File: src/rtl/spi_cmd_pkg.sv
`default_nettype none
// ============================================================================
//  Module  : spi_cmd_pkg
//  Brief   : Shared definitions for the SPI command sequencer: sequencer
//            state encoding, header bit-field positions and default
//            parameter values.
//  Rev     : 1.0  initial release
// ============================================================================
package spi_cmd_pkg;

  // Default parameter values for spi_cmd_seq / spi_cmd_timeout.
  localparam int DEFAULT_DATA_W      = 8;
  localparam int DEFAULT_ADDR_W      = 7;
  localparam int DEFAULT_MAX_LEN     = 16;
  localparam int DEFAULT_TIMEOUT_CYC = 1024;

  // Header byte layout: start address sits at the bottom of the byte,
  // the write flag is the most significant bit of the byte.
  localparam int HDR_ADDR_LSB = 0;

  function automatic int hdr_wr_bit(input int data_w);
    return data_w - 1;
  endfunction

  // Sequencer states.
  typedef enum logic [2:0] {
    ST_IDLE     = 3'd0,
    ST_COUNT    = 3'd1,
    ST_WR_DATA  = 3'd2,
    ST_WR_ISSUE = 3'd3,
    ST_RD_ISSUE = 3'd4,
    ST_ERROR    = 3'd5
  } spi_state_e;

endpackage : spi_cmd_pkg
`default_nettype wire

File: src/rtl/spi_cmd_timeout.sv
`default_nettype none
// ============================================================================
//  Module  : spi_cmd_timeout
//  Brief   : Inter-byte timer. Counts clock cycles while not cleared and
//            flags expiry on the cycle the count reaches TIMEOUT_CYC.
//  Ports   : clk       in  clock
//            reset     in  synchronous active-high reset
//            i_clear   in  hold timer at zero (byte arrived / not waiting)
//            o_expired out one-cycle flag: TIMEOUT_CYC cycles of silence
//  Rev     : 1.0  initial release
// ============================================================================
module spi_cmd_timeout
  import spi_cmd_pkg::*;
#(
  parameter int TIMEOUT_CYC = DEFAULT_TIMEOUT_CYC
) (
  input  logic clk,
  input  logic reset,
  input  logic i_clear,
  output logic o_expired
);

  // The timer only has to reach TIMEOUT_CYC-1; the expiry cycle itself is
  // the TIMEOUT_CYC-th cycle of silence.
  localparam int              CNT_W = (TIMEOUT_CYC > 2) ? $clog2(TIMEOUT_CYC) : 1;
  localparam logic [CNT_W-1:0] LAST = CNT_W'(TIMEOUT_CYC - 1);

  logic [CNT_W-1:0] timer_q;
  logic [CNT_W-1:0] timer_d;

  always_comb begin
    timer_d   = timer_q + 1'b1;
    o_expired = 1'b0;
    if (i_clear) begin
      timer_d = '0;
    end else if (timer_q == LAST) begin
      o_expired = 1'b1;
      timer_d   = '0;
    end
  end

  always_ff @(posedge clk) begin
    if (reset) begin
      timer_q <= '0;
    end else begin
      timer_q <= timer_d;
    end
  end

endmodule : spi_cmd_timeout
`default_nettype wire

File: src/rtl/spi_cmd_seq.sv
`default_nettype none
// ============================================================================
//  Module  : spi_cmd_seq
//  Brief   : Turns SPI byte frames into register-bus accesses.
//            Frame: header (MSB = write, low ADDR_W bits = start address),
//            count N, then N data bytes for writes. Reads are issued
//            back-to-back. Any frame error sets a sticky err flag that is
//            cleared by the next header byte.
//  Build   : define SPI_CMD_TIMEOUT_EN to add an inter-byte timeout while
//            waiting for the count or a write data byte.
//  Ports   : clk              in  clock
//            reset            in  synchronous active-high reset
//            SPI_done         in  received-byte strobe
//            SPI_rx_data      in  received byte (valid with SPI_done)
//            SPI_cs_n         in  chip select, high aborts the frame
//            cmd_ready        in  register bus accepts access
//            cmd_valid        out register access pending
//            cmd_write        out 1 = write, 0 = read
//            cmd_addr         out register address
//            cmd_wdata        out write data (zero for reads)
//            SPI_CMD_reading  out high while issuing reads
//            err              out sticky frame error
//  Rev     : 1.0  initial release
// ============================================================================
module spi_cmd_seq
  import spi_cmd_pkg::*;
#(
  parameter int DATA_W      = DEFAULT_DATA_W,
  parameter int ADDR_W      = DEFAULT_ADDR_W,
  parameter int MAX_LEN     = DEFAULT_MAX_LEN,
  parameter int TIMEOUT_CYC = DEFAULT_TIMEOUT_CYC
) (
  input  logic              clk,
  input  logic              reset,
  input  logic              SPI_done,
  input  logic [DATA_W-1:0] SPI_rx_data,
  input  logic              SPI_cs_n,
  input  logic              cmd_ready,
  output logic              cmd_valid,
  output logic              cmd_write,
  output logic [ADDR_W-1:0] cmd_addr,
  output logic [DATA_W-1:0] cmd_wdata,
  output logic              SPI_CMD_reading,
  output logic              err
);

  localparam int              WR_BIT    = hdr_wr_bit(DATA_W);
  localparam logic [DATA_W-1:0] MAX_LEN_V = DATA_W'(MAX_LEN);
  localparam logic [DATA_W-1:0] ONE_V     = DATA_W'(1);

  spi_state_e        state_q, state_d;
  logic              write_q, write_d;
  logic [ADDR_W-1:0] addr_q,  addr_d;
  logic [DATA_W-1:0] count_q, count_d;
  logic [DATA_W-1:0] wdata_q, wdata_d;
  logic              err_q,   err_d;

  logic              accept;
  logic              timeout_hit;

  // --------------------------------------------------------------------------
  // Optional inter-byte timeout
  // --------------------------------------------------------------------------
`ifdef SPI_CMD_TIMEOUT_EN
  logic tmo_clear;

  // Timer runs only while waiting for a byte in COUNT or WR_DATA.
  assign tmo_clear = SPI_done ||
                     !((state_q == ST_COUNT) || (state_q == ST_WR_DATA));

  spi_cmd_timeout #(
    .TIMEOUT_CYC (TIMEOUT_CYC)
  ) u_timeout (
    .clk       (clk),
    .reset     (reset),
    .i_clear   (tmo_clear),
    .o_expired (timeout_hit)
  );
`else
  // No timer in this build; the parameter is kept so both builds share one
  // parameter list, and this expression is constant false.
  assign timeout_hit = (TIMEOUT_CYC < 0);
`endif

  // --------------------------------------------------------------------------
  // Outputs decode straight from registered state
  // --------------------------------------------------------------------------
  assign cmd_valid       = (state_q == ST_WR_ISSUE) || (state_q == ST_RD_ISSUE);
  assign cmd_write       = write_q;
  assign cmd_addr        = addr_q;
  assign cmd_wdata       = wdata_q;
  assign SPI_CMD_reading = (state_q == ST_RD_ISSUE);
  assign err             = err_q;

  // Chip select high cancels any access presented in the same cycle.
  assign accept = cmd_valid && cmd_ready && !SPI_cs_n;

  // --------------------------------------------------------------------------
  // Next-state logic
  // --------------------------------------------------------------------------
  always_comb begin
    state_d = state_q;
    write_d = write_q;
    addr_d  = addr_q;
    count_d = count_q;
    wdata_d = wdata_q;
    err_d   = err_q;

    if (SPI_cs_n) begin
      state_d = ST_IDLE;
      // Losing chip select while a frame still expects bytes or a write is
      // outstanding is a frame error; an idle bus or a read burst is not.
      if ((state_q == ST_COUNT) || (state_q == ST_WR_DATA) ||
          (state_q == ST_WR_ISSUE)) begin
        err_d = 1'b1;
      end
    end else if (timeout_hit) begin
      err_d   = 1'b1;
      state_d = ST_IDLE;
    end else begin
      case (state_q)
        ST_IDLE: begin
          if (SPI_done) begin
            write_d = SPI_rx_data[WR_BIT];
            addr_d  = SPI_rx_data[HDR_ADDR_LSB +: ADDR_W];
            wdata_d = '0;
            err_d   = 1'b0;
            state_d = ST_COUNT;
          end
        end

        ST_COUNT: begin
          if (SPI_done) begin
            if ((SPI_rx_data == '0) || (SPI_rx_data > MAX_LEN_V)) begin
              err_d   = 1'b1;
              state_d = ST_ERROR;
            end else begin
              count_d = SPI_rx_data;
              state_d = write_q ? ST_WR_DATA : ST_RD_ISSUE;
            end
          end
        end

        ST_WR_DATA: begin
          if (SPI_done) begin
            wdata_d = SPI_rx_data;
            state_d = ST_WR_ISSUE;
          end
        end

        ST_WR_ISSUE: begin
          if (accept) begin
            addr_d  = addr_q + 1'b1;
            count_d = count_q - 1'b1;
            state_d = (count_q == ONE_V) ? ST_IDLE : ST_WR_DATA;
          end
          // A byte arriving before the previous write drained is an overrun;
          // it is dropped and the frame is abandoned.
          if (SPI_done) begin
            err_d   = 1'b1;
            state_d = ST_ERROR;
          end
        end

        ST_RD_ISSUE: begin
          // Bytes clocked in during a read burst carry no meaning.
          if (accept) begin
            addr_d  = addr_q + 1'b1;
            count_d = count_q - 1'b1;
            if (count_q == ONE_V) begin
              state_d = ST_IDLE;
            end
          end
        end

        ST_ERROR: begin
          // Held until chip select is released.
        end

        default: begin
          state_d = ST_IDLE;
        end
      endcase
    end
  end

  // --------------------------------------------------------------------------
  // State registers
  // --------------------------------------------------------------------------
  always_ff @(posedge clk) begin
    if (reset) begin
      state_q <= ST_IDLE;
      write_q <= 1'b0;
      addr_q  <= '0;
      count_q <= '0;
      wdata_q <= '0;
      err_q   <= 1'b0;
    end else begin
      state_q <= state_d;
      write_q <= write_d;
      addr_q  <= addr_d;
      count_q <= count_d;
      wdata_q <= wdata_d;
      err_q   <= err_d;
    end
  end

endmodule : spi_cmd_seq
`default_nettype wire

File: config.mk
export PLATFORM = ihp-sg13g2
export DESIGN_NAME = spi_cmd_seq
export DESIGN_NICKNAME = d
export VERILOG_FILES = /design/src/rtl/spi_cmd_pkg.sv /design/src/rtl/spi_cmd_timeout.sv /design/src/rtl/spi_cmd_seq.sv
export SDC_FILE = /design/constraint.sdc
export NUM_CORES = 1
export LEC_CHECK = 0
export BUFFER_PORTS_ARGS = -buffer_cell sg13g2_buf_1
export CAP_MARGIN = 25
export CORE_ASPECT_RATIO = 1.2
export CORE_MARGIN = 22
export CORE_UTILIZATION = 62
export CTS_CLUSTER_SIZE = 8
export DETAILED_ROUTE_END_ITERATION = 6
export PLACE_DENSITY = 0.88
export SETUP_SLACK_MARGIN = 0.2
export SLEW_MARGIN = 20
export SYNTH_ARGS = -nofsm -noshare
export SYNTH_HDL_FRONTEND = slang
export SYNTH_SLANG_ARGS = --single-unit
File: constraint.sdc
create_clock -name clk -period 3.3 [get_ports clk]
set_input_delay 0.165 -clock clk [delete_from_list [all_inputs] [get_ports clk]]
set_output_delay 0.165 -clock clk [all_outputs]
set_load 0.05 [all_outputs]
==> results of run 1 <==
cell usage in the layout (no fill, tap or decap), drive strengths merged:
| cell type | instances |
|---|---|
| buf | 53 |
| o21ai | 29 |
| dfrbpq | 28 |
| tiehi | 28 |
| nand2 | 25 |
| nor2 | 24 |
| a21oi | 20 |
| nand3 | 14 |
| nor3 | 12 |
| inv | 11 |
| a22oi | 10 |
| nand4 | 9 |
| a221oi | 9 |
| a21o | 8 |
| nor2b | 6 |
| nand2b | 5 |
| or3 | 4 |
| and2 | 3 |
| and3 | 3 |
| nor4 | 3 |
| nand3b | 2 |
| or2 | 1 |
| xnor2 | 1 |
| and4 | 1 |
| or4 | 1 |
cells in the mapped netlist (2+ instances only):
cell type	number	area [µm²]
buf_2	3	27.2
nor4_2	2	43.5
o21ai_1	29	263
a21o_1	8	102
nor2b_1	4	36.3
nand2b_1	5	45.4
or3_1	4	50.8
nor2_1	24	174
dfrbpq_1	28	1370
nand3b_1	2	25.4
a22oi_1	10	108
a21oi_1	20	181
buf_1	8	58.1
a221oi_1	9	131
and2_1	3	27.2
nand3_1	14	127
and3_1	3	38.1
nor3_1	11	99.8
buf_8	2	47.2
nand4_1	9	98.0
inv_1	11	59.9
nand2_1	24	174
buf_4	2	29.0
nor2b_2	2	25.4
cells by family after synthesis:
kind of cell	after synthesis	synth area share
buffers and inverters	26	0.0643
xor gates and xnor gates	1	0.00422
other	1	0.00211
DFF	28	0.399
AOI/OAI and AO/OA	76	0.228
and+or+nand+nor	113	0.303
critical path: cells and delay by family, from the launching register on:
kind / cells / cell delay, ns
AOI/OAI and AO/OA: 1 / 0.25
DFF: 1 / 0.25
buffers and inverters: 4 / 0.67
worst min path at each step:
stage | startpoint | end | slack, ns | depth (start not counted)
floorplan | SPI_rx_data[7] | cmd_write$_SDFFE_PP0P_ | 0.27 | 2
global placement | cmd_addr[6]$_SDFFE_PP0P_ | cmd_addr[6]$_SDFFE_PP0P_ | 0.29 | 2
detailed placement | cmd_addr[6]$_SDFFE_PP0P_ | cmd_addr[6]$_SDFFE_PP0P_ | 0.30 | 2
CTS | reset | cmd_addr[4]$_SDFFE_PP0P_ | 0.15 | 2
global route | reset | cmd_addr[4]$_SDFFE_PP0P_ | 0.16 | 2
finish | reset | cmd_addr[4]$_SDFFE_PP0P_ | 0.16 | 2
flip-flops by register name, indices dropped and copies added (netlist names):
name       cells
state_q        3
cmd_wdata      8
cmd_addr       7
count_q        8
err            1
cmd_write      1
power groups by stage:
| stage | Sequential (W) | Combinational, W | Clock, W |
|---|---|---|---|
| 6_report | 0.000475 | 0.0000907 | 0.000125 |
| 5_1_grt | 0.000475 | 0.0000997 | 0.000140 |
| 4_1_cts | 0.000475 | 0.0000892 | 0.000128 |
| 3_5_place_dp | 0.000481 | 0.0000886 | 0 |
| 3_3_place_gp | 0.000481 | 0.0000871 | 0 |
| 2_1_floorplan | 0.000490 | 0.0000546 | 0 |
through the flow:
stage	utilization	worst slack, ns	area [µm²]
after floorplan	-	1.82	3640
after global placement	0.712	1.89	3820
after detailed placement	0.712	1.83	3820
after CTS	0.725	1.77	3900
after global routing	0.725	1.66	3900
final	0.725	1.77	3900
metal layers:
| layer | track usage | up-vias | share of wire |
|---|---|---|---|
| Metal3 | 0.103 | 64 | 0.43 |
| Metal5 | 0 | - | 0 |
| Metal1 | - | 1008 | - |
| Metal4 | 0.00240 | 0 | 0.041 |
| Metal2 | 0.193 | 916 | 0.53 |
final cells by class:
cell class | count | area [µm²]
clock buffer | 5 | 72.6
fill | 276 | 1480
inverter | 11 | 59.9
multi-input combinational | 190 | 1840
sequential | 28 | 1370
tie | 28 | 203
timing repair buffer | 48 | 348
==> results.toml, run 1 <==
[power]
combPwrFrac = 0.131
powerDensity_nw_per_um2 = 177
clkPwrFrac = 0.182
power_w = 0.000691
sw_frac_of_total = 0.201
leakagePower_nw = 105
power.internal_w = 0.000552
seqPwrFrac = 0.687
peakVddDrop_v = 0.00197
power_switching_w = 0.000139

[worst_setup_path]
cpMostUsedCell = "buf_1"
critPathSlowestCell = "buf_1"
endpoint = "cmd_valid"
crit_type = "reg2out"
worst_ep_required_time_ns = 3.13
cp.arrival_ns = 1.37
worstSetupEndpointType = "output port"
r2r_start = "state_q[0]$_SDFFE_PP0P_"
cp_slowest_stage_delay_ns = 0.27
path_cells = "buf_1, inv_1, buf_1, o21ai_1, buf_1"
crit_start = "state_q[2]$_SDFFE_PP0P_"
r2r_slack_ns = 1.77
cp_max_fo = 7
r2r-end = "count_q[6]$_SDFFE_PP0P_"
start_kind = "flop"
reg2reg_depth = 7

[sta]
slew_headroom = 0.838
clock_skew_ns = 0.00672
fin_hold_ws_ns = 0.157
finalSetupTns_ns = 0
drv_slew = 0
rsz0062_at_grt = "false"
final_hold_viol_count = 0
max_freq_mhz = 652
tightest_slew_ns = 0.406
fin_crit_ns = 1.53
setup_viol = 0
drv_fanout = 0
fin_crit_sh = 0.465

[synthesis]
syn_avg_cell_area_um2 = 14.0
synthCells = 245
yosys_warnings = 1
seq_area_frac_synth = 0.399
syn_area_um2 = 3440
synth-seq-cells = 28
ys_types = 32
synth-main-ff-cell = "dfrbpq_1"

[clock_network]
clkSlewWorstSetupHoldPaths_ns = 0.05
cts_max_level = 2
cts.hold.buffers_added = 0
cts_resized = 0
cts_buffers = 5
tritoncts = "built"
clock-sinks = 28
clk_latency_ns = 0.20
cts_root_buf = "buf_4"
cts_setup_buffers = 0
clockBufferDepth = 2

[placement]
gp_congestion = 0.526
hpwl_mm = 5.73
post-place-cells = 305
portBuffers = 31

[detailed_routing]
drc = 0
via_count = 1988
wl_metal4_um = 294
drt_iter0_markers = 160
vias_per_cell = 6.41
drt_pass1_iterations = 4
detail-route-antenna-nets = 0
wl_per_cell_um = 23.2
metal2_length_mm = 3.82
metal3_length_mm = 3.06
wl_mm = 7.18

[grt]
grt_pass1_vias = 1919
antenna_found_initial = 0
grt_pass1_wl_mm = 11.4
grt_start_max_net_pins = 9
gr-total-overflow = 0
grt_use_total = 0.0717

[final_layout]
n_antenna_cell = 0
layout-drive-gt1-share = 0.0355
nNetsFinal = 325
final_cells = 310
syn2layout_area_growth_pct = 13.2

[die]
rows = 21
initial_utilization = 0.641
dieArea_um2 = 14100
nWellTaps = 0
ios = 32
design.core.area_um2 = 5370
die_width_um = 112
die_h_um = 126

[status]
status = "completed"

[run]
cap_viol_max_count = 0

[hold_path]
hold_class = "in2reg"
Note: power is estimated with default switching activity, not from simulation.
==> run 2, diff against run 1 <==
--- a/config.mk
+++ b/config.mk
@@ -5,14 +5,15 @@
 export SDC_FILE = /design/constraint.sdc
 export NUM_CORES = 1
 export LEC_CHECK = 0
+export ABC_AREA = 1
 export BUFFER_PORTS_ARGS = -buffer_cell sg13g2_buf_1
 export CAP_MARGIN = 25
 export CORE_ASPECT_RATIO = 1.2
 export CORE_MARGIN = 22
-export CORE_UTILIZATION = 62
+export CORE_UTILIZATION = 51
 export CTS_CLUSTER_SIZE = 8
 export DETAILED_ROUTE_END_ITERATION = 6
-export PLACE_DENSITY = 0.88
+export PLACE_DENSITY = 0.78
 export SETUP_SLACK_MARGIN = 0.2
 export SLEW_MARGIN = 20
 export SYNTH_ARGS = -nofsm -noshare
==> constraint.sdc (replaced) <==
create_clock -name clk -period 1.25 [get_ports clk]
set_input_delay 0.0625 -clock clk [delete_from_list [all_inputs] [get_ports clk]]
set_output_delay 0.0625 -clock clk [all_outputs]
set_load 0.05 [all_outputs]
==> results.toml, run 2 <==
[status]
status = "completed"

[placement]
gp_congestion = 0.522
portBuffers = 31
hpwl_mm = 5.15
post-place-cells = 321

[die]
dieArea_um2 = 15400
ios = 32
die_h_um = 132
design.core.area_um2 = 6030
die_width_um = 117
initial_utilization = 0.541
nWellTaps = 0
rows = 22

[sta]
slew_headroom = 0.910
finalSetupTns_ns = 0
setup_viol = 0
final_hold_viol_count = 0
fin_crit_ns = 1.14
fin_crit_sh = 0.910
rsz0062_at_grt = "true"
drv_fanout = 0
max_freq_mhz = 879
clock_skew_ns = 0.00319
drv_slew = 0
tightest_slew_ns = 0.227

[grt]
gr-total-overflow = 0
grt_use_total = 0.0619
grt_start_max_net_pins = 9
antenna_found_initial = 0
grt_busiest_layer = "Metal2"
grt_pass1_vias = 1844
grtUsagemetal3 = 0.0935
use_metal2 = 0.163
global_route.usage.metal4 = 0
grt_pass1_wl_mm = 11.0

[clock_network]
cts_max_level = 2
cts.hold.buffers_added = 0
cts_buffers = 5
clk_latency_ns = 0.20
cts_root_buf = "buf_4"
tritoncts = "built"
clkSlewWorstSetupHoldPaths_ns = 0.05
clock-sinks = 28
clockBufferDepth = 2

[power]
seqPwrFrac = 0.620
peakVddDrop_v = 0.00329
power.internal_w = 0.00160
combPwrFrac = 0.202
leakagePower_nw = 131
sw_frac_of_total = 0.237
power_switching_w = 0.000497
powerDensity_nw_per_um2 = 487
clkPwrFrac = 0.178

[final_layout]
ff_latch_area_um2 = 1390
multi_input_area_um2 = 1760
syn2layout_area_growth_pct = 32.2
final_cells = 366
mostFrequentLayoutCells = "buf_1 (71), nand2_1 (38), nor2_1 (33), a21oi_1 (29), tiehi (28)"
layout_commonest_cell = "buf_1"
n_antenna_cell = 0
utilization = 0.715
fillers = 289
nNetsFinal = 378
layout-drive-gt1-share = 0.191

[detailed_routing]
detail-route-antenna-nets = 0
drt_pass1_iterations = 4
wl_per_cell_um = 19.9
wl_mm = 7.30
via_count = 1995
vias_per_cell = 5.45
drt_iter0_markers = 156
drc = 0

[hold_path]
min_from = "reset"
hold_class = "in2reg"

[synthesis]
synth-main-ff-cell = "dfrbpq_1"
syn_avg_cell_area_um2 = 12.9
synth_top_area_cell = "dfrbpq_1"
yosysTopAreaCellShare = 0.421
synth-seq-cells = 28
synth.most_common_cell = "nand2_1"
ys_types = 26
yosys_warnings = 1
synthCells = 252
syn_area_um2 = 3260
synthTopCellsByCount = "nand2_1 (44), nor2_1 (40), a21oi_1 (31), dfrbpq_1 (28), nand3_1 (24)"
seq_area_frac_synth = 0.421
synthTopCellsByArea = "dfrbpq_1 (42%), nand2_1 (9.8%), nor2_1 (8.9%), a21oi_1 (8.6%), nand3_1 (6.7%)"

[worst_setup_path]
cp_max_fo = 8
r2r_slack_ns = 0.11
cp.arrival_ns = 1.23
crit_start = "state_q[0]$_SDFFE_PP0P_"
worst_ep_required_time_ns = 1.34
start_kind = "flop"
r2r_start = "state_q[0]$_SDFFE_PP0P_"
worstSetupEndpointType = "flop"
crit_type = "reg2reg"

[run]
cap_viol_max_count = 0
[run 2: final timing paths]
path                                to  cells past startpoint
min          cmd_wdata[7]$_SDFFE_PP0P_                      2
min reg2reg  cmd_wdata[7]$_SDFFE_PP0P_                      2
max reg2reg    count_q[7]$_SDFFE_PP0P_                     10
max            count_q[7]$_SDFFE_PP0P_                     10
[run 2: critical path, cell delays in order, from the launching register on]
cell and delay, ns:
dfrbpq_2 0.25, inv_8 0.04, nor2_2 0.09, inv_2 0.04, nor2_2 0.09, nand4_1 0.10, buf_2 0.12, a21oi_2 0.09
buf_8 0.10, nand2_1 0.05, nor2b_1 0.07
[run 2: power by group through the flow]
stage | sequential [W] | clock (W) | combinational, W
floorplan | 0.00135 | 0 | 0.000213
global placement | 0.00131 | 0 | 0.000343
detailed placement | 0.00131 | 0 | 0.000346
CTS | 0.00130 | 0.000383 | 0.000373
global route | 0.00130 | 0.000425 | 0.000465
finish | 0.00130 | 0.000373 | 0.000425
[run 2: repair_timing]
action / CTS / global route
resized for setup: 10 / 34
endpoints found under the setup margin: 24 / 28
setup buffers: 20 / 17
pin swaps: 20 / 16
[run 2: kinds of logic after synthesis]
group | after synthesis | share of synthesized area
other cells | 1 | 0.00223
xor+xnor | 2 | 0.00890
compound gates | 55 | 0.159
flops | 28 | 0.421
simple gates | 137 | 0.344
buf+inv | 29 | 0.0651
[run 2: metal layers]
metal	part of all wire	wire, µm	vias up
Metal2	0.52	3810	865
Metal5	0	0	-
Metal4	0.067	486	0
Metal3	0.41	3000	81
Metal1	-	-	1049
[run 2: final cells by class]
cell class	count	area share
flip-flops and latches	28	0.322
multi-input cells	194	0.407
repair buffers	83	0.163
tie cells	28	0.0471
inverters	25	0.0379
clock buffers	8	0.0219
[run 2: stage by stage]
stage | power, W | hold WS [ns] | area (µm²) | worst slack, ns
2_1_floorplan | 0.00157 | 0.168 | 3470 | -0.136
3_3_place_gp | 0.00166 | 0.238 | 3750 | 0.0989
3_5_place_dp | 0.00166 | 0.242 | 3750 | 0.0649
4_1_cts | 0.00205 | 0.0269 | 4040 | 0.122
5_1_grt | 0.00219 | 0.0232 | 4310 | 0.0584
6_report | 0.00210 | 0.0362 | 4310 | 0.113
==> run 3, diff against run 2 <==
--- a/config.mk
+++ b/config.mk
@@ -8,12 +8,12 @@
 export ABC_AREA = 1
 export BUFFER_PORTS_ARGS = -buffer_cell sg13g2_buf_1
 export CAP_MARGIN = 25
-export CORE_ASPECT_RATIO = 1.2
+export CORE_ASPECT_RATIO = 0.7
 export CORE_MARGIN = 22
 export CORE_UTILIZATION = 51
-export CTS_CLUSTER_SIZE = 8
 export DETAILED_ROUTE_END_ITERATION = 6
 export PLACE_DENSITY = 0.78
+export REMOVE_ABC_BUFFERS = 1
 export SETUP_SLACK_MARGIN = 0.2
 export SLEW_MARGIN = 20
 export SYNTH_ARGS = -nofsm -noshare
==> results.toml, run 3 (synthesized netlist as in run 2, its figures left out) <==
[final_layout]
mostFrequentLayoutCells = "buf_1 (62), nand2_1 (38), nor2_1 (31), a21oi_1 (29), tiehi (28)"
layout-drive-gt1-share = 0.209
nNetsFinal = 374
syn2layout_area_growth_pct = 30.8
layout_commonest_cell = "buf_1"
final_cell_area_um2 = 4260
n_antenna_cell = 0

[clock_network]
cts.hold.buffers_added = 0
tritoncts = "built"
clk_latency_ns = 0.20
cts_root_buf = "buf_4"
clock-sinks = 28
cts_buffers = 5
clkSlewWorstSetupHoldPaths_ns = 0.05
clockBufferDepth = 2
cts_max_level = 2

[sta]
fin_hold_ws_ns = 0.0638
slew_headroom = 0.905
final_hold_viol_count = 0
worst_slack_ns = 0.0882
setup_viol = 0
fin_crit_ns = 1.16
drv_slew = 0
drv_fanout = 0
max_freq_mhz = 861
fin_crit_sh = 0.929
clock_skew_ns = 0.00848
rsz0062_at_grt = "true"
tightest_slew_ns = 0.239

[power]
peakVddDrop_v = 0.00812
power.internal_w = 0.00157
sw_frac_of_total = 0.239
clkPwrFrac = 0.164
power_switching_w = 0.000494
powerDensity_nw_per_um2 = 485
seqPwrFrac = 0.629
leakagePower_nw = 136
combPwrFrac = 0.207

[detailed_routing]
wl_per_cell_um = 20.8
detail-route-antenna-nets = 0
drt_iter0_markers = 142
drc = 0
vias_per_cell = 5.69
via_count = 2043
wl_mm = 7.49
drt_pass1_iterations = 5

[placement]
pre_cts_slack_ns = 0.0262
portBuffers = 31
gp_congestion = 0.482
placed_area_um2 = 3740
hpwl_mm = 5.43

[status]
status = "completed"

[grt]
grt_pass1_vias = 1978
grt_pass1_wl_mm = 11.4
grt_start_max_net_pins = 9
antenna_found_initial = 0
grt_use_total = 0.0650
gr-total-overflow = 0

[worst_setup_path]
crit_start = "count_q[0]$_SDFFE_PP0P_"
reg2reg_depth = 8
cp.arrival_ns = 1.26
r2r_start = "count_q[0]$_SDFFE_PP0P_"
worst_ep_required_time_ns = 1.35
cp_max_fo = 3
crit_type = "reg2reg"
worstSetupEndpointType = "flop"
start_kind = "flop"

[die]
nWellTaps = 0
initial_utilization = 0.534
die_h_um = 111
die_width_um = 140
rows = 17
design.core.area_um2 = 6110
ios = 32
dieArea_um2 = 15500

[hold_path]
min_from = "reset"
whs_path_depth = 2
hold_class = "in2reg"

[run]
cap_viol_max_count = 0
run 3: changes by cell type in the layout (fill, tap and decap cells not counted), sizes merged:
cell and change:
buf -7
run 3: worst paths after layout:
check	slack [ns]	end
setup / recovery	0.09	state_q[0]$_SDFFE_PP0P_
hold / removal	0.06	cmd_addr[4]$_SDFFE_PP0P_
setup reg to reg	0.09	state_q[0]$_SDFFE_PP0P_
hold reg to reg	0.31	cmd_wdata[2]$_SDFFE_PP0P_
run 3: area by class of cell:
cell class / count / area, µm²
inverter: 25 / 165
multi-input combinational: 194 / 1760
tie: 28 / 203
timing repair buffer: 79 / 673
sequential: 28 / 1390
fill: 308 / 1840
clock buffer: 5 / 72.6
run 3: timing repair:
| item | CTS | global route |
|---|---|---|
| pin swaps | 11 | 20 |
| setup buffers | 20 | 11 |
| setup endpoints to repair | 27 | 28 |
| gates resized for setup | 25 | 33 |
run 3: through the flow:
step                      TNS (ns)  utilization  std cells  power (W)
after global routing             0        0.698        359    0.00215
after detailed placement         0        0.613        323    0.00166
after global placement           0        0.613        323    0.00165
after CTS                        0        0.660        348    0.00202
after floorplan              -2.63            -        275    0.00155
final                            0        0.698        359    0.00207
run 3: critical path, cell delays in order, from the launching register on:
cell,delay [ns]
dfrbpq_2,0.20
inv_2,0.03
nor2_2,0.06
nand4_1,0.21
o21ai_1,0.22
nand2_2,0.10
buf_1,0.10
nor3_2,0.11
nor2_2,0.04
run 3: power by group through the flow:
stage,logic (W),clock network (W),registers [W]
6_report,0.000428,0.000339,0.00130
5_1_grt,0.000467,0.000381,0.00130
4_1_cts,0.000375,0.000348,0.00130
3_5_place_dp,0.000345,0,0.00131
3_3_place_gp,0.000343,0,0.00131
2_1_floorplan,0.000199,0,0.00136
run 3: metal layers:
metal   global-route usage  up-vias  wire (µm)
Metal2               0.161      922       3890
Metal4             0.00275        3        378
Metal3               0.104       80       3190
Metal1                   -     1038          -
Metal5                   0        -         29
